[config.mk]
export PLATFORM = asap7
export DESIGN_NAME = axi_4_lite_regfile_slv
export DESIGN_NICKNAME = d
export VERILOG_FILES = /design/src/rtl/axi_4_lite_regfile_slv_pkg.sv /design/src/rtl/axi_4_lite_strb_merge.sv /design/src/rtl/axi_4_lite_regfile_slv.sv
export SDC_FILE = /design/constraint.sdc
export NUM_CORES = 1
export LEC_CHECK = 0
export BUFFER_PORTS_ARGS = -buffer_cell BUFx2_ASAP7_75t_R
export CAP_MARGIN = 20
export CELL_PAD_IN_SITES_DETAIL_PLACEMENT = 1
export CELL_PAD_IN_SITES_GLOBAL_PLACEMENT = 2
export CORE_ASPECT_RATIO = 0.7
export CORE_MARGIN = 2
export CORE_UTILIZATION = 34
export CORNER = BC
export DETAILED_ROUTE_END_ITERATION = 16
export GPL_TIMING_DRIVEN = 0
export HOLD_SLACK_MARGIN = 2.0
export PLACE_DENSITY_LB_ADDON = 0.1
export SLEW_MARGIN = 15
export SYNTH_ARGS = -nofsm -noshare
export SYNTH_HDL_FRONTEND = slang
export SYNTH_SLANG_ARGS = --single-unit
[constraint.sdc]
# times in ps, capacitances in fF
create_clock -name S_AXI_ACLK -period 321 [get_ports S_AXI_ACLK]
set_input_delay 32.1 -clock S_AXI_ACLK [delete_from_list [all_inputs] [get_ports S_AXI_ACLK]]
set_output_delay 32.1 -clock S_AXI_ACLK [all_outputs]
set_load 3 [all_outputs]
[src/rtl/axi_4_lite_regfile_slv_pkg.sv]
// Shared AXI4-Lite response codes and helpers for the register-file slave.
package axi_4_lite_regfile_slv_pkg;

    typedef enum logic [1:0] {
        RESP_OKAY   = 2'b00,
        RESP_EXOKAY = 2'b01,
        RESP_SLVERR = 2'b10,
        RESP_DECERR = 2'b11
    } axi_resp_e;

    localparam int unsigned AXI_PROT_W    = 3;
    localparam int unsigned AXI_RESP_W    = 2;
    localparam int unsigned BYTE_W        = 8;

    // Access outcome to response code: only OKAY or SLVERR are ever produced.
    function automatic axi_resp_e resp_of(input logic ok);
        return ok ? RESP_OKAY : RESP_SLVERR;
    endfunction

endpackage

[src/rtl/axi_4_lite_strb_merge.sv]
// Combinational byte-lane merge: lanes with strb=1 take new data, others keep old.
module axi_4_lite_strb_merge
    import axi_4_lite_regfile_slv_pkg::*;
#(
    parameter int unsigned DATA_W = 32
) (
    input  logic [DATA_W-1:0]        old_data,
    input  logic [DATA_W-1:0]        new_data,
    input  logic [DATA_W/BYTE_W-1:0] strb,
    output logic [DATA_W-1:0]        merged_c
);

    localparam int unsigned STRB_W = DATA_W / BYTE_W;

    always_comb begin
        merged_c = old_data;
        for (int unsigned b = 0; b < STRB_W; b++) begin
            if (strb[b]) begin
                merged_c[b*BYTE_W +: BYTE_W] = new_data[b*BYTE_W +: BYTE_W];
            end
        end
    end

endmodule

[src/rtl/axi_4_lite_regfile_slv.sv]
// AXI4-Lite slave register file with read-only hardware-backed words and per-word write strobes.
// AW and W are captured independently; one write response outstanding at a time.
module axi_4_lite_regfile_slv
    import axi_4_lite_regfile_slv_pkg::*;
#(
    parameter int unsigned C_AXI_DATA_WIDTH   = 32,
    parameter int unsigned C_AXI_ADDR_WIDTH   = 8,
    parameter int unsigned C_REGISTERS_NUMBER = 16,
    parameter logic [C_REGISTERS_NUMBER-1:0] C_RO_MASK = '0
) (
    input  logic                                         S_AXI_ACLK,
    input  logic                                         S_AXI_ARESETN,
    input  logic                                         S_AXI_AWVALID,
    output logic                                         S_AXI_AWREADY,
    input  logic [C_AXI_ADDR_WIDTH-1:0]                  S_AXI_AWADDR,
    input  logic [AXI_PROT_W-1:0]                        S_AXI_AWPROT,
    input  logic                                         S_AXI_WVALID,
    output logic                                         S_AXI_WREADY,
    input  logic [C_AXI_DATA_WIDTH-1:0]                  S_AXI_WDATA,
    input  logic [C_AXI_DATA_WIDTH/8-1:0]                S_AXI_WSTRB,
    output logic                                         S_AXI_BVALID,
    input  logic                                         S_AXI_BREADY,
    output logic [AXI_RESP_W-1:0]                        S_AXI_BRESP,
    input  logic                                         S_AXI_ARVALID,
    output logic                                         S_AXI_ARREADY,
    input  logic [C_AXI_ADDR_WIDTH-1:0]                  S_AXI_ARADDR,
    input  logic [AXI_PROT_W-1:0]                        S_AXI_ARPROT,
    output logic                                         S_AXI_RVALID,
    input  logic                                         S_AXI_RREADY,
    output logic [C_AXI_DATA_WIDTH-1:0]                  S_AXI_RDATA,
    output logic [AXI_RESP_W-1:0]                        S_AXI_RRESP,
    output logic [C_REGISTERS_NUMBER*C_AXI_DATA_WIDTH-1:0] REG_OUT,
    input  logic [C_REGISTERS_NUMBER*C_AXI_DATA_WIDTH-1:0] RO_IN,
    output logic [C_REGISTERS_NUMBER-1:0]                WR_PULSE
);

    localparam int unsigned DATA_W   = C_AXI_DATA_WIDTH;
    localparam int unsigned STRB_W   = DATA_W / BYTE_W;
    localparam int unsigned ADDR_LSB = $clog2(STRB_W);
    localparam int unsigned IDX_W    = C_AXI_ADDR_WIDTH - ADDR_LSB;
    localparam int unsigned N        = C_REGISTERS_NUMBER;

    // Write-path state
    logic              aw_held_q, w_held_q;
    logic              awready_q, wready_q;
    logic [IDX_W-1:0]  aw_idx_q;
    logic [DATA_W-1:0] w_data_q;
    logic [STRB_W-1:0] w_strb_q;
    logic              bvalid_q;
    axi_resp_e         bresp_q;
    logic [N-1:0]      wr_pulse_q;
    logic [DATA_W-1:0] regs_q [N];

    // Read-path state
    logic              arready_q, rvalid_q;
    logic [DATA_W-1:0] rdata_q;
    axi_resp_e         rresp_q;

    logic              aw_hs_c, w_hs_c, ar_hs_c, commit_c;
    logic              aw_held_d, w_held_d, rvalid_d;
    logic [N-1:0]      wr_hit_c, wr_en_c;
    logic              wr_ok_c;
    logic [DATA_W-1:0] wr_old_c, wr_merged_c;
    logic [IDX_W-1:0]  ar_idx_c;
    logic              rd_ok_c;
    logic [DATA_W-1:0] rd_data_c;

    assign aw_hs_c  = S_AXI_AWVALID && awready_q;
    assign w_hs_c   = S_AXI_WVALID && wready_q;
    assign ar_hs_c  = S_AXI_ARVALID && arready_q;
    assign commit_c = aw_held_q && w_held_q && !bvalid_q;
    assign ar_idx_c = S_AXI_ARADDR[C_AXI_ADDR_WIDTH-1:ADDR_LSB];

    // Write-side decode; indices beyond N match no word and become SLVERR
    always_comb begin
        wr_hit_c = '0;
        wr_old_c = '0;
        for (int unsigned i = 0; i < N; i++) begin
            if (aw_idx_q == IDX_W'(i)) begin
                wr_hit_c[i] = 1'b1;
                wr_old_c    = regs_q[i];
            end
        end
        wr_en_c = wr_hit_c & ~C_RO_MASK;
        wr_ok_c = |wr_en_c;
    end

    always_comb begin
        aw_held_d = aw_held_q;
        w_held_d  = w_held_q;
        if (commit_c) begin
            aw_held_d = 1'b0;
            w_held_d  = 1'b0;
        end else begin
            if (aw_hs_c) aw_held_d = 1'b1;
            if (w_hs_c)  w_held_d  = 1'b1;
        end
    end

    axi_4_lite_strb_merge #(
        .DATA_W (DATA_W)
    ) u_strb_merge (
        .old_data (wr_old_c),
        .new_data (w_data_q),
        .strb     (w_strb_q),
        .merged_c (wr_merged_c)
    );

    always_ff @(posedge S_AXI_ACLK or negedge S_AXI_ARESETN) begin
        if (!S_AXI_ARESETN) begin
            aw_held_q  <= 1'b0;
            w_held_q   <= 1'b0;
            awready_q  <= 1'b1;
            wready_q   <= 1'b1;
            aw_idx_q   <= '0;
            w_data_q   <= '0;
            w_strb_q   <= '0;
            bvalid_q   <= 1'b0;
            bresp_q    <= RESP_OKAY;
            wr_pulse_q <= '0;
        end else begin
            aw_held_q  <= aw_held_d;
            w_held_q   <= w_held_d;
            awready_q  <= !aw_held_d;
            wready_q   <= !w_held_d;
            wr_pulse_q <= '0;
            if (aw_hs_c) aw_idx_q <= S_AXI_AWADDR[C_AXI_ADDR_WIDTH-1:ADDR_LSB];
            if (w_hs_c) begin
                w_data_q <= S_AXI_WDATA;
                w_strb_q <= S_AXI_WSTRB;
            end
            if (commit_c) begin
                bvalid_q   <= 1'b1;
                bresp_q    <= resp_of(wr_ok_c);
                wr_pulse_q <= wr_en_c;
            end else if (bvalid_q && S_AXI_BREADY) begin
                bvalid_q <= 1'b0;
            end
        end
    end

    always_ff @(posedge S_AXI_ACLK or negedge S_AXI_ARESETN) begin
        if (!S_AXI_ARESETN) begin
            for (int unsigned i = 0; i < N; i++) regs_q[i] <= '0;
        end else if (commit_c) begin
            for (int unsigned i = 0; i < N; i++) begin
                if (wr_en_c[i]) regs_q[i] <= wr_merged_c;
            end
        end
    end

    // Read source: read-only words come from RO_IN, others from storage
    always_comb begin
        rd_ok_c   = 1'b0;
        rd_data_c = '0;
        for (int unsigned i = 0; i < N; i++) begin
            if (ar_idx_c == IDX_W'(i)) begin
                rd_ok_c   = 1'b1;
                rd_data_c = C_RO_MASK[i] ? RO_IN[i*DATA_W +: DATA_W] : regs_q[i];
            end
        end
    end

    always_comb begin
        rvalid_d = rvalid_q;
        if (ar_hs_c)                        rvalid_d = 1'b1;
        else if (rvalid_q && S_AXI_RREADY)  rvalid_d = 1'b0;
    end

    always_ff @(posedge S_AXI_ACLK or negedge S_AXI_ARESETN) begin
        if (!S_AXI_ARESETN) begin
            rvalid_q  <= 1'b0;
            arready_q <= 1'b1;
            rdata_q   <= '0;
            rresp_q   <= RESP_OKAY;
        end else begin
            rvalid_q  <= rvalid_d;
            arready_q <= !rvalid_d;
            if (ar_hs_c) begin
                rdata_q <= rd_data_c;
                rresp_q <= resp_of(rd_ok_c);
            end
        end
    end

    assign S_AXI_AWREADY = awready_q;
    assign S_AXI_WREADY  = wready_q;
    assign S_AXI_BVALID  = bvalid_q;
    assign S_AXI_BRESP   = bresp_q;
    assign S_AXI_ARREADY = arready_q;
    assign S_AXI_RVALID  = rvalid_q;
    assign S_AXI_RDATA   = rdata_q;
    assign S_AXI_RRESP   = rresp_q;
    assign WR_PULSE      = wr_pulse_q;

    for (genvar g = 0; g < N; g++) begin : g_reg_out
        assign REG_OUT[g*DATA_W +: DATA_W] = regs_q[g];
    end

    // Protection bits and sub-word address bits carry no meaning here
    logic unused_ok;
    assign unused_ok = ^{S_AXI_AWPROT, S_AXI_ARPROT,
                         S_AXI_AWADDR[ADDR_LSB-1:0], S_AXI_ARADDR[ADDR_LSB-1:0], RO_IN};

endmodule
[asap7_excerpts/config.mk]
# From asap7/config.mk (excerpt)
# The design's config.mk overrides what is set with ?=.
export DONT_USE_CELLS          = *x1p*_ASAP7* *xp*_ASAP7*
export DONT_USE_CELLS          += SDF* ICG*
export IO_PLACER_H             ?= M4
export IO_PLACER_V             ?= M5
export MIN_ROUTING_LAYER       ?= M2
export MIN_CLK_ROUTING_LAYER   ?= M4
export MAX_ROUTING_LAYER       ?= M7
[asap7_excerpts/tech.lef]
# From asap7/lef/asap7_tech_1x_201209.lef (excerpt)
LAYER M2
  TYPE ROUTING ;
  DIRECTION HORIZONTAL ;
  WIDTH 0.018 ;
  PITCH 0.045 0.036 ;
END M2
LAYER M3
  TYPE ROUTING ;
  DIRECTION VERTICAL ;
  PITCH 0.036 ;
  WIDTH 0.018 ;
END M3
LAYER M4
  TYPE ROUTING ;
  DIRECTION HORIZONTAL ;
  PITCH 0.048 ;
  WIDTH 0.024 ;
END M4
LAYER M5
  TYPE ROUTING ;
  DIRECTION VERTICAL ;
  PITCH 0.048 ;
  WIDTH 0.024 ;
END M5
LAYER M6
  TYPE ROUTING ;
  DIRECTION HORIZONTAL ;
  PITCH 0.064 ;
  WIDTH 0.032 ;
END M6
LAYER M7
  TYPE ROUTING ;
  DIRECTION VERTICAL ;
  PITCH 0.064 ;
  WIDTH 0.032 ;
  TYPE ROUTING ;
  DIRECTION VERTICAL ;
END M7
# From asap7/lef/asap7sc7p5t_28_R_1x_220121a.lef (excerpt)
SITE asap7sc7p5t
  CLASS CORE ;
  SIZE 0.054 BY 0.270 ;
END asap7sc7p5t
[asap7_excerpts/setRC.tcl]
# From asap7/setRC.tcl (excerpt)
# Resistance in kohm and capacitance in fF, per um of wire. Final timing uses extracted values instead.
set_layer_rc -layer M2 -resistance 4.62311E-02 -capacitance 1.84542E-01
set_layer_rc -layer M3 -resistance 3.63251E-02 -capacitance 1.53955E-01
set_layer_rc -layer M4 -resistance 2.03083E-02 -capacitance 1.89434E-01
set_layer_rc -layer M5 -resistance 1.93005E-02 -capacitance 1.71593E-01
set_layer_rc -layer M6 -resistance 1.18619E-02 -capacitance 1.76146E-01
set_layer_rc -layer M7 -resistance 1.25311E-02 -capacitance 1.47030E-01
set_wire_rc -signal -resistance 3.23151E-02 -capacitance 1.73323E-01
set_wire_rc -clock -resistance 5.13971E-02 -capacitance 1.44549E-01
[asap7_excerpts/cells.lib]
/* An excerpt, not the whole library; the values are those that the flow read. It holds, for a
   selection of cell families, the type with the most instances after synthesis (run 1). Some cells
   of the worst setup path after synthesis (run 1) are included. Delay tables are given for some
   arcs of that path, cut to the rows and columns near its slews and loads. Units and nominal
   conditions, the same in each file, are given once. Other cells, attributes and tables are
   omitted. */
/* asap7/lib/NLDM/asap7sc7p5t_AO_RVT_FF_nldm_211120.lib.gz */
library (asap7sc7p5t_AO_RVT_FF_nldm_211120) {
  delay_model : table_lookup;
  capacitive_load_unit (1,ff);
  leakage_power_unit : "1pW";
  time_unit : "1ps";
  voltage_unit : "1V";
  nom_temperature : 0;
  nom_voltage : 0.77;
  operating_conditions (PVT_0P77V_0C) {
    process : 1;
    temperature : 0;
    voltage : 0.77;
  }
  cell (AO21x1_ASAP7_75t_R) {
    area : 0.08748;
    leakage_power () {
      value : 82.0151;
    }
    pin (Y) {
      direction : output;
      function : "(A1 * A2) + (B)";
    }
    pin (A1) {
      direction : input;
      capacitance : 0.620008;
    }
    pin (A2) {
      direction : input;
      capacitance : 0.634173;
    }
    pin (B) {
      direction : input;
      capacitance : 0.634463;
    }
  }
}
/* asap7/lib/NLDM/asap7sc7p5t_INVBUF_RVT_FF_nldm_220122.lib.gz */
library (asap7sc7p5t_INVBUF_RVT_FF_nldm_211120) {
  lu_table_template (delay_template_7x7_x1) {
    variable_1 : input_net_transition;
    variable_2 : total_output_net_capacitance;
  }
  cell (BUFx12f_ASAP7_75t_R) {
    area : 0.26244;
    pin (Y) {
      direction : output;
      function : "A";
      timing () {
        related_pin : "A";
        timing_sense : positive_unate;
        timing_type : combinational;
        cell_rise (delay_template_7x7_x1) {
          index_1 ("20, 40");
          index_2 ("5.76, 11.52, 23.04");
          values ( \
            "15.7783, 17.655, 20.8807", \
            "19.1883, 21.0962, 24.3763" \
          );
        }
      }
    }
    pin (A) {
      direction : input;
      capacitance : 2.60175;
    }
  }
  cell (INVx1_ASAP7_75t_R) {
    area : 0.04374;
    leakage_power () {
      value : 32.6162;
    }
    pin (Y) {
      direction : output;
      function : "!A";
      timing () {
        related_pin : "A";
        timing_sense : negative_unate;
        timing_type : combinational;
        cell_fall (delay_template_7x7_x1) {
          index_1 ("5, 10, 20");
          index_2 ("2.88, 5.76, 11.52");
          values ( \
            "9.72935, 16.3992, 29.7051", \
            "11.3697, 17.9746, 31.2557", \
            "14.3589, 21.2492, 34.4354" \
          );
        }
      }
    }
    pin (A) {
      direction : input;
      capacitance : 0.683716;
    }
  }
}
/* asap7/lib/NLDM/asap7sc7p5t_OA_RVT_FF_nldm_211120.lib.gz */
library (asap7sc7p5t_OA_RVT_FF_nldm_211120) {
  lu_table_template (delay_template_7x7_x1) {
    variable_1 : input_net_transition;
    variable_2 : total_output_net_capacitance;
  }
  cell (OA22x2_ASAP7_75t_R) {
    area : 0.1458;
    leakage_power () {
      value : 128.565;
    }
    pin (Y) {
      direction : output;
      function : "(A1 * B1) + (A1 * B2) + (A2 * B1) + (A2 * B2)";
    }
    pin (A1) {
      direction : input;
      capacitance : 0.610814;
    }
    pin (A2) {
      direction : input;
      capacitance : 0.649591;
    }
    pin (B1) {
      direction : input;
      capacitance : 0.563203;
    }
    pin (B2) {
      direction : input;
      capacitance : 0.618206;
    }
  }
  cell (OA31x2_ASAP7_75t_R) {
    area : 0.2187;
    pin (Y) {
      direction : output;
      function : "(A1 * B1) + (A2 * B1) + (A3 * B1)";
      timing () {
        related_pin : "A1";
        timing_sense : positive_unate;
        timing_type : combinational;
        cell_rise (delay_template_7x7_x1) {
          index_1 ("10, 20");
          index_2 ("2.88, 5.76");
          values ( \
            "25.1763, 29.8385", \
            "28.122, 32.7643" \
          );
        }
      }
    }
    pin (A1) {
      direction : input;
      capacitance : 0.976859;
    }
    pin (A2) {
      direction : input;
      capacitance : 0.981166;
    }
    pin (A3) {
      direction : input;
      capacitance : 1.15869;
    }
    pin (B1) {
      direction : input;
      capacitance : 0.556164;
    }
  }
}
/* asap7/lib/NLDM/asap7sc7p5t_SIMPLE_RVT_FF_nldm_211120.lib.gz */
library (asap7sc7p5t_SIMPLE_RVT_FF_nldm_250407) {
  lu_table_template (delay_template_7x7) {
    variable_1 : input_net_transition;
    variable_2 : total_output_net_capacitance;
  }
  cell (AND2x2_ASAP7_75t_R) {
    area : 0.08748;
    cell_leakage_power : 91.3895;
    leakage_power () {
      value : 91.3895;
    }
    pin (Y) {
      direction : output;
      function : "(A * B)";
    }
    pin (A) {
      direction : input;
      capacitance : 0.565527;
    }
    pin (B) {
      direction : input;
      capacitance : 0.577011;
    }
  }
  cell (OR5x1_ASAP7_75t_R) {
    area : 0.11664;
    pin (Y) {
      direction : output;
      function : "(A) + (B) + (C) + (D) + (E)";
      timing () {
        related_pin : "C";
        timing_sense : positive_unate;
        timing_type : combinational;
        cell_fall (delay_template_7x7) {
          index_1 ("5, 10, 20");
          index_2 ("0.72, 1.44");
          values ( \
            "29.7342, 32.9143", \
            "30.6795, 33.8577", \
            "32.4741, 35.6496" \
          );
        }
      }
    }
    pin (A) {
      direction : input;
      capacitance : 0.56734;
    }
    pin (B) {
      direction : input;
      capacitance : 0.522478;
    }
    pin (C) {
      direction : input;
      capacitance : 0.520474;
    }
    pin (D) {
      direction : input;
      capacitance : 0.52088;
    }
    pin (E) {
      direction : input;
      capacitance : 0.561649;
    }
  }
}
/* asap7/lib/NLDM/asap7sc7p5t_SEQ_RVT_FF_nldm_220123.lib */
library (asap7sc7p5t_SEQ_RVT_FF_nldm_220123) {
  cell (DFFASRHQNx1_ASAP7_75t_R) {
    area : 0.37908;
    leakage_power () {
      value : 190.671;
    }
    pin (QN) {
      direction : output;
      function : "IQN";
    }
    pin (CLK) {
      direction : input;
      capacitance : 0.503152;
    }
    pin (D) {
      direction : input;
      capacitance : 0.623429;
    }
    pin (RESETN) {
      direction : input;
      capacitance : 0.802909;
    }
    pin (SETN) {
      direction : input;
      capacitance : 1.16446;
    }
    ff (IQN,IQNN) {
      clear : "!SETN";
      clocked_on : "CLK";
      next_state : "!D";
      preset : "!RESETN";
    }
  }
}
* Use of the excerpt's cells after synthesis (run 1)
** Instances and area
- INVx1 :: count 619, area of all instances 27.075 um^2
- DFFASRHQNx1 :: count 611, area of all instances 231.618 um^2
- AO21x1 :: count 371, area of all instances 32.455 um^2
- OA22x2 :: count 357, area of all instances 52.051 um^2
- AND2x2 :: count 333, area of all instances 29.131 um^2
- OR5x1 :: count 35, area of all instances 4.082 um^2
- OA31x2 :: count 13, area of all instances 2.843 um^2
- BUFx12f :: count 3, area of all instances 0.787 um^2
- types not in the excerpt (35) :: count 1238, area of all instances 129.995 um^2
- total :: count 3580, area of all instances 510.038 um^2

* Cell delays on the worst setup path before layout (run 1)
No wires, ideal clock.
** Start of the path
- Kind :: register -> register
- Clock arrival at the launching flip-flop :: 0.0 ps
** Arc by arc
- DFFASRHQNx1 :: arc CLK->QN, transitions rise->rise, input slew 0.0 ps, fanout 2, load 3.21 fF, arc delay 45.9 ps
- BUFx12f :: arc A->Y, transitions rise->rise, input slew 29.3 ps, fanout 10, load 10.64 fF, arc delay 19.0 ps
- INVx1 :: arc A->Y, transitions rise->fall, input slew 10.5 ps, fanout 6, load 3.58 fF, arc delay 13.1 ps
- OR5x1 :: arc C->Y, transitions fall->fall, input slew 19.4 ps, fanout 1, load 0.69 fF, arc delay 32.3 ps
- BUFx3 :: arc A->Y, transitions fall->fall, input slew 11.3 ps, fanout 6, load 4.84 fF, arc delay 17.7 ps
- BUFx4f :: arc A->Y, transitions fall->fall, input slew 11.3 ps, fanout 10, load 11.11 fF, arc delay 20.6 ps
- OA221x2 :: arc C->Y, transitions fall->fall, input slew 17.1 ps, fanout 1, load 1.25 fF, arc delay 21.3 ps
- AOI22x1 :: arc B2->Y, transitions fall->rise, input slew 9.6 ps, fanout 1, load 0.96 fF, arc delay 10.5 ps
- OA31x2 :: arc A1->Y, transitions rise->rise, input slew 17.6 ps, fanout 7, load 4.89 fF, arc delay 30.7 ps
- BUFx4f :: arc A->Y, transitions rise->rise, input slew 19.8 ps, fanout 10, load 6.35 fF, arc delay 19.2 ps
- AO21x2 :: arc A2->Y, transitions rise->rise, input slew 12.9 ps, fanout 1, load 0.62 fF, arc delay 15.9 ps
** End of the path
- Arrival :: 246.0 ps
- Data required time :: 306.4 ps
- Path slack :: 60.3 ps

==> flow_summary.toml, run 1 <==
[run_status]
outcome = "complete, but fails checks"
failed_checks = "negative setup slack"

[setup_path]
crit_arrival_ps = 429
cp.required_ps = 411
start_kind = "input port"
cp_max_fo = 89
end_kind = "asynchronous set/reset pin"
crit_type = "in2async"

[route]
viasPerCell = 9.47
first_iter_violations = 1430
antenna_left = 0
wl_per_cell_um = 5.67
drc_errors = 0
firstDrtPassIters = 5
vias = 50792
routed_wl_um = 30400

[cts]
cts_tree = "built"
numCtsBuffers = 35
root_buffer = "BUFx16f"
clock_path_buffers = 3
worstSkewPairLatency_ps = 74
htree_num_levels = 2
clk_pin_slew_worst_paths_ps = 13
cts_num_sinks = 611

[sta]
worst_slew_pin_slew_ps = 278
hold_viol_final = 0
fmax_ghz = 2.95
finalClockSkew_ps = 10.3
period_needed_ps = 339
slew_viol_final = 0
rsz0062_at_grt = "yes"
relSlewSlack_pct = 13.1
finalCritPeriodShare_pct = 106
setup-violations-final = 108
fin_tns_setup_ps = -708
setup_ws_ps = -17.8

[cells_and_area]
filler_cell_count = 9441
multi_input_area_um2 = 224
final_nets = 5621
area_growth_pct = 23.2
drive_above_1_share_pct = 42.4
antenna_cells = 0
seqCellArea_um2 = 232

[yosys]
synth-main-ff-cell = "DFFASRHQNx1"
synth_cells = 3580
synth-async-reset-ratio_pct = 100
synth_common_cells = "619 x INVx1, 611 x DFFASRHQNx1, 371 x AO21x1, 357 x OA22x2, 333 x AND2x2"
synth_area_leaders = "DFFASRHQNx1 45%, OA22x2 10%, AO21x1 6.4%, AND2x2 5.7%, INVx1 5.3%"
avgSynthCellArea_um2 = 0.142
syn-cell-area_um2 = 510
ys.warnings.count = 1
synth_top_area_share_pct = 45.4
ys_seq_area_share_pct = 45.4
ys_ff_latch = 611
synth_top_area_cell = "DFFASRHQNx1"
ys_types = 43
yosysMostFrequentCell = "INVx1"

[job]
cap_violations = 0

[die]
start_util_pct = 34.3
dieArea_mm2 = 0.00183
fp.dieW_um = 50.3
boundaryPins = 1146
design.core.area_mm2 = 0.00149
placementRows = 119
die-height_um = 36.4

[pwr]
peakVddDrop_v = 0.00865
p_per_area_mw_per_mm2 = 26800
p_leak_nw = 353

[placed_design]
dp_slack_ps = -32.9
dp_hpwl_um = 22200
io_buffer_count = 618
gp_congestion = 0.665

[global_route]
grt_max_degree = 90
overflow = 0
grt_pass1_wl_um = 37500
grt_pass1_vias = 39537
grt_usage_pct = 18.8

[worst_hold_path]
hp-class = "in2reg"
path summary, 6_finish.rpt:
check                                start         endpoint  slack [ps]  depth (start not counted)
hold / removal             S_AXI_WDATA[24]     w_data_q[24]           9                          4
max in group S_AXI_ACLK        aw_idx_q[4]      REG_OUT[63]          -8                         10
hold reg to reg            S_AXI_RDATA[30]  S_AXI_RDATA[30]          39                          1
min in group asynchronous    S_AXI_ARESETN     REG_OUT[374]           9                          5
setup / recovery             S_AXI_ARESETN      w_data_q[1]         -18                          9
setup reg to reg               aw_idx_q[4]      REG_OUT[63]          -8                         10
worst max-delay path: stages:
cell,delay (ps)
BUFx2,10
BUFx2,12
BUFx2,12
BUFx2,12
BUFx8,20
BUFx16f,29
BUFx16f,37
BUFx16f,18
BUFx16f,32
cells by family after synthesis:
family | share of synthesized area [%]
buf+inv | 10.7
flops | 45.4
compound gates | 27.4
other cells | 0.0172
simple gates | 16.5
power breakdown:
part	switching [W]	total [W]	internal [W]
sequential	0.00135	0.00535	0.00400
clock	0.00117	0.00282	0.00165
combinational	0.00501	0.00865	0.00364
flip-flops by register name, indices dropped and copies added (netlist names):
register and count:
aw_idx_q 6, REG_OUT 512, S_AXI_RVALID 1, S_AXI_ARREADY 1, w_held_q 1, WR_PULSE 16
S_AXI_RDATA 32, S_AXI_WREADY 1, w_strb_q 4, aw_held_q 1, S_AXI_BRESP 1, S_AXI_RRESP 1
S_AXI_BVALID 1, S_AXI_AWREADY 1, w_data_q 32
layout make-up:
cell class              count  share of cell area [%]
flip-flops and latches    611                    36.9
plain buffers             302                    4.41
well taps                 298                    1.38
repair buffers            827                    10.0
inverters                 620                    4.33
tie cells                 613                    4.27
multi-input cells        2034                    35.7
clock buffers              47                    2.77
clock inverters            14                   0.237
routing by layer:
metal / routed length (um) / GRT usage (%) / part of all wire, % / up-vias
M1: - / - / - / 14576
M4: 5200 / 12.2 / 17 / 1061
M7: 45 / 0.243 / 0.15 / -
M3: 13200 / 35.0 / 43 / 5925
M2: 10200 / 39.9 / 34 / 29179
M6: 61 / 0.167 / 0.20 / 12
M5: 1700 / 5.84 / 5.6 / 39
cell usage in the layout (no fill, tap or decap), types with 7 or more instances in the layout:
| cell | n |
|---|---|
| BUFx2 | 971 |
| INVx1 | 613 |
| DFFASRHQNx1 | 611 |
| TIEHIx1 | 611 |
| AO21x1 | 371 |
| OA22x2 | 357 |
| AND2x2 | 333 |
| NAND2x1 | 219 |
| OAI22x1 | 106 |
| OA21x2 | 98 |
| AND4x1 | 85 |
| BUFx3 | 76 |
| OR4x1 | 54 |
| AND3x1 | 46 |
| BUFx6f | 43 |
| AOI22x1 | 43 |
| OA222x2 | 42 |
| OR5x1 | 35 |
| AND5x1 | 34 |
| NOR2x1 | 33 |
| BUFx24 | 32 |
| OR2x2 | 28 |
| BUFx4f | 25 |
| OR3x1 | 21 |
| AO21x2 | 19 |
| OA211x2 | 17 |
| OA31x2 | 13 |
| BUFx16f | 13 |
| OA221x2 | 12 |
| NAND2x2 | 10 |
| OAI21x1 | 10 |
| AO222x2 | 7 |
per-stage QoR:
stage / instances / hold WS (ps) / total power [W] / utilization, % / cell area [um^2]
CTS: 5341 / 2.26 / 0.0165 / 42.1 / 625
global placement: 5107 / 38.6 / 0.0136 / 39.8 / 591
global route: 5366 / 7.35 / 0.0171 / 42.3 / 628
finish: 5366 / 8.57 / 0.0168 / 42.3 / 628
detailed placement: 5114 / 38.5 / 0.0136 / 39.9 / 593
floorplan: 4191 / 6.31 / 0.0106 / - / 537
timing repair:
item                                    in CTS  in global routing
gates cloned                                 0                  3
endpoints found under the setup margin     211                341
gates resized for setup                     43                 37
setup buffers                                5                 26
pin swaps                                    0                 19
endpoints found under the hold margin      206                 27
hold buffers                               167                  1
Power figures use the tool's default switching activity.
==> run 2: changes to the inputs <==
Settings changed: CORE_UTILIZATION 34 to 35, SKIP_LAST_GASP set to 1.
==> flow_summary.toml, run 2 (synthesis results as in run 1) <==
[cts]
cts_num_sinks = 611
clk_pin_slew_worst_paths_ps = 17
clock_path_buffers = 3
htree_num_levels = 2
worstSkewPairLatency_ps = 74
numCtsBuffers = 34
cts_tree = "built"
root_buffer = "BUFx16f"

[setup_path]
r2r_slack_ps = -3
r2r_start = "aw_idx_q[0]"
start_kind = "register"
crit_arrival_ps = 377
cp_max_fo = 19
crit_end = "REG_OUT[187]"
crit_type = "reg2reg"
r2r_cells = 10
critPathLaunch = "aw_idx_q[0]"
r2r_end = "REG_OUT[187]"
cp.required_ps = 375
end_kind = "register"

[cells_and_area]
final_cell_mix = "981 x BUFx2, 615 x INVx1, 611 x DFFASRHQNx1, 611 x TIEHIx1, 371 x AO21x1"
antenna_cells = 0
area_growth_pct = 22.5
drive_above_1_share_pct = 42.0
final_nets = 5596
largest_reg_flops = 512
final_common_cell = "BUFx2"
fin_util_pct = 43.4

[worst_hold_path]
hp-class = "in2reg"

[global_route]
overflow = 0
grt_usage_pct = 19.1
grt_pass1_wl_um = 37400
grt_pass1_vias = 39640
grt_max_degree = 102

[die]
fp.dieW_um = 49.6
dieArea_mm2 = 0.00178
placementRows = 117
die-height_um = 35.9
start_util_pct = 35.5
design.core.area_mm2 = 0.00144
boundaryPins = 1146

[sta]
worst_hold_slack_ps = 8.49
worst_slew_pin_slew_ps = 396
hold_viol_final = 0
fmax_ghz = 3.09
rsz0062_at_grt = "yes"
setup_ws_ps = -2.58
relSlewSlack_pct = -23.9
setup-violations-final = 16
period_needed_ps = 324
finalCritPeriodShare_pct = 101
slew_viol_final = 44
finalClockSkew_ps = 10.1

[pwr]
p_leak_nw = 349
peakVddDrop_v = 0.00699
seq_power_share_pct = 32.1
p_sw_w = 0.00749
pwr-share-comb_pct = 51.4
clkPwrFrac_pct = 16.6
swShare_pct = 44.9
p_per_area_mw_per_mm2 = 26700
intPower_w = 0.00919

[placed_design]
gp_congestion = 0.680
dp_slack_ps = -27.0
dp_hpwl_um = 22100
io_buffer_count = 618

[route]
wl_per_cell_um = 5.65
first_iter_violations = 1582
antenna_left = 0
vias = 50908
routed_wl_um = 30200
viasPerCell = 9.54
drc_errors = 0
firstDrtPassIters = 6

[run_status]
outcome = "complete, but fails checks"
failed_checks = "max-slew violations, negative setup slack"

[job]
cap_violations = 0
run 2: changes by cell type in the layout (fill, tap and decap cells not counted), sizes merged:
cell     delta
BUF        -22
CKINVDC     -1
INV         -1
run 2: layout make-up:
type / instances / area, um^2
clock buffer: 49 / 17.2
clock inverter: 12 / 1.06
timing repair buffer: 804 / 60.9
fill: 9336 / 813
multi-input combinational: 2034 / 224
tie: 613 / 26.8
tap: 293 / 8.54
sequential: 611 / 232
buffer: 301 / 27.0
inverter: 620 / 27.2
run 2: power groups by stage:
| stage | Combinational, W | Clock (W) | Sequential (W) |
|---|---|---|---|
| after floorplan | 0.00568 | 0 | 0.00495 |
| after global placement | 0.00822 | 0 | 0.00540 |
| after detailed placement | 0.00826 | 0 | 0.00533 |
| after CTS | 0.00842 | 0.00274 | 0.00528 |
| after global routing | 0.00875 | 0.00281 | 0.00536 |
| final | 0.00857 | 0.00277 | 0.00535 |
run 2: through the flow:
stage / area (um^2) / std cells / power, W / setup TNS [ps]
CTS: 623 / 5329 / 0.0164 / -54.3
global placement: 590 / 5102 / 0.0136 / -327014
finish: 625 / 5337 / 0.0167 / -20.1
global route: 625 / 5337 / 0.0169 / -0.728
floorplan: 537 / 4191 / 0.0106 / 0
detailed placement: 593 / 5108 / 0.0136 / -1103
run 2: worst max-delay path: stages, from the launching register on:
cell	delay, ps
DFFASRHQNx1	50
BUFx6f	22
INVx3	9
BUFx6f	16
AND5x1	31
BUFx6f	21
BUFx6f	26
NAND2x2	21
INVx1	18
BUFx3	44
AO21x1	20
run 2: timing repair:
item                                    in CTS  in global routing
endpoints found under the setup margin     157                258
endpoints found under the hold margin      145                  0
hold buffers                               166                  0
pin swaps                                    0                  6
setup buffers                                0                 13
run 2: how the worst min path moves through the flow:
stage                     from         endpoint  slack [ps]  depth (start not counted)
2_1_floorplan    S_AXI_ARESETN    S_AXI_ARREADY           6                          0
5_1_grt          S_AXI_ARESETN    S_AXI_ARREADY           8                          5
6_report        S_AXI_WSTRB[0]      w_strb_q[0]           8                          5
3_5_place_dp   S_AXI_RDATA[24]  S_AXI_RDATA[24]          39                          1
3_3_place_gp   S_AXI_RDATA[28]  S_AXI_RDATA[28]          39                          1
4_1_cts           S_AXI_WVALID     w_data_q[27]           2                          4
run 2: layer usage:
layer  part of all wire [%]  up-vias  track usage, %  routed length (um)
M7                     0.13        -           0.195                  39
M6                     0.71        7            1.12                 213
M5                      5.6       63            6.19                1680
M4                       17     1037            11.9                5130
M3                       43     6051            35.3               13100
M2                       33    29223            40.5               10000
M1                        -    14527               -                   -
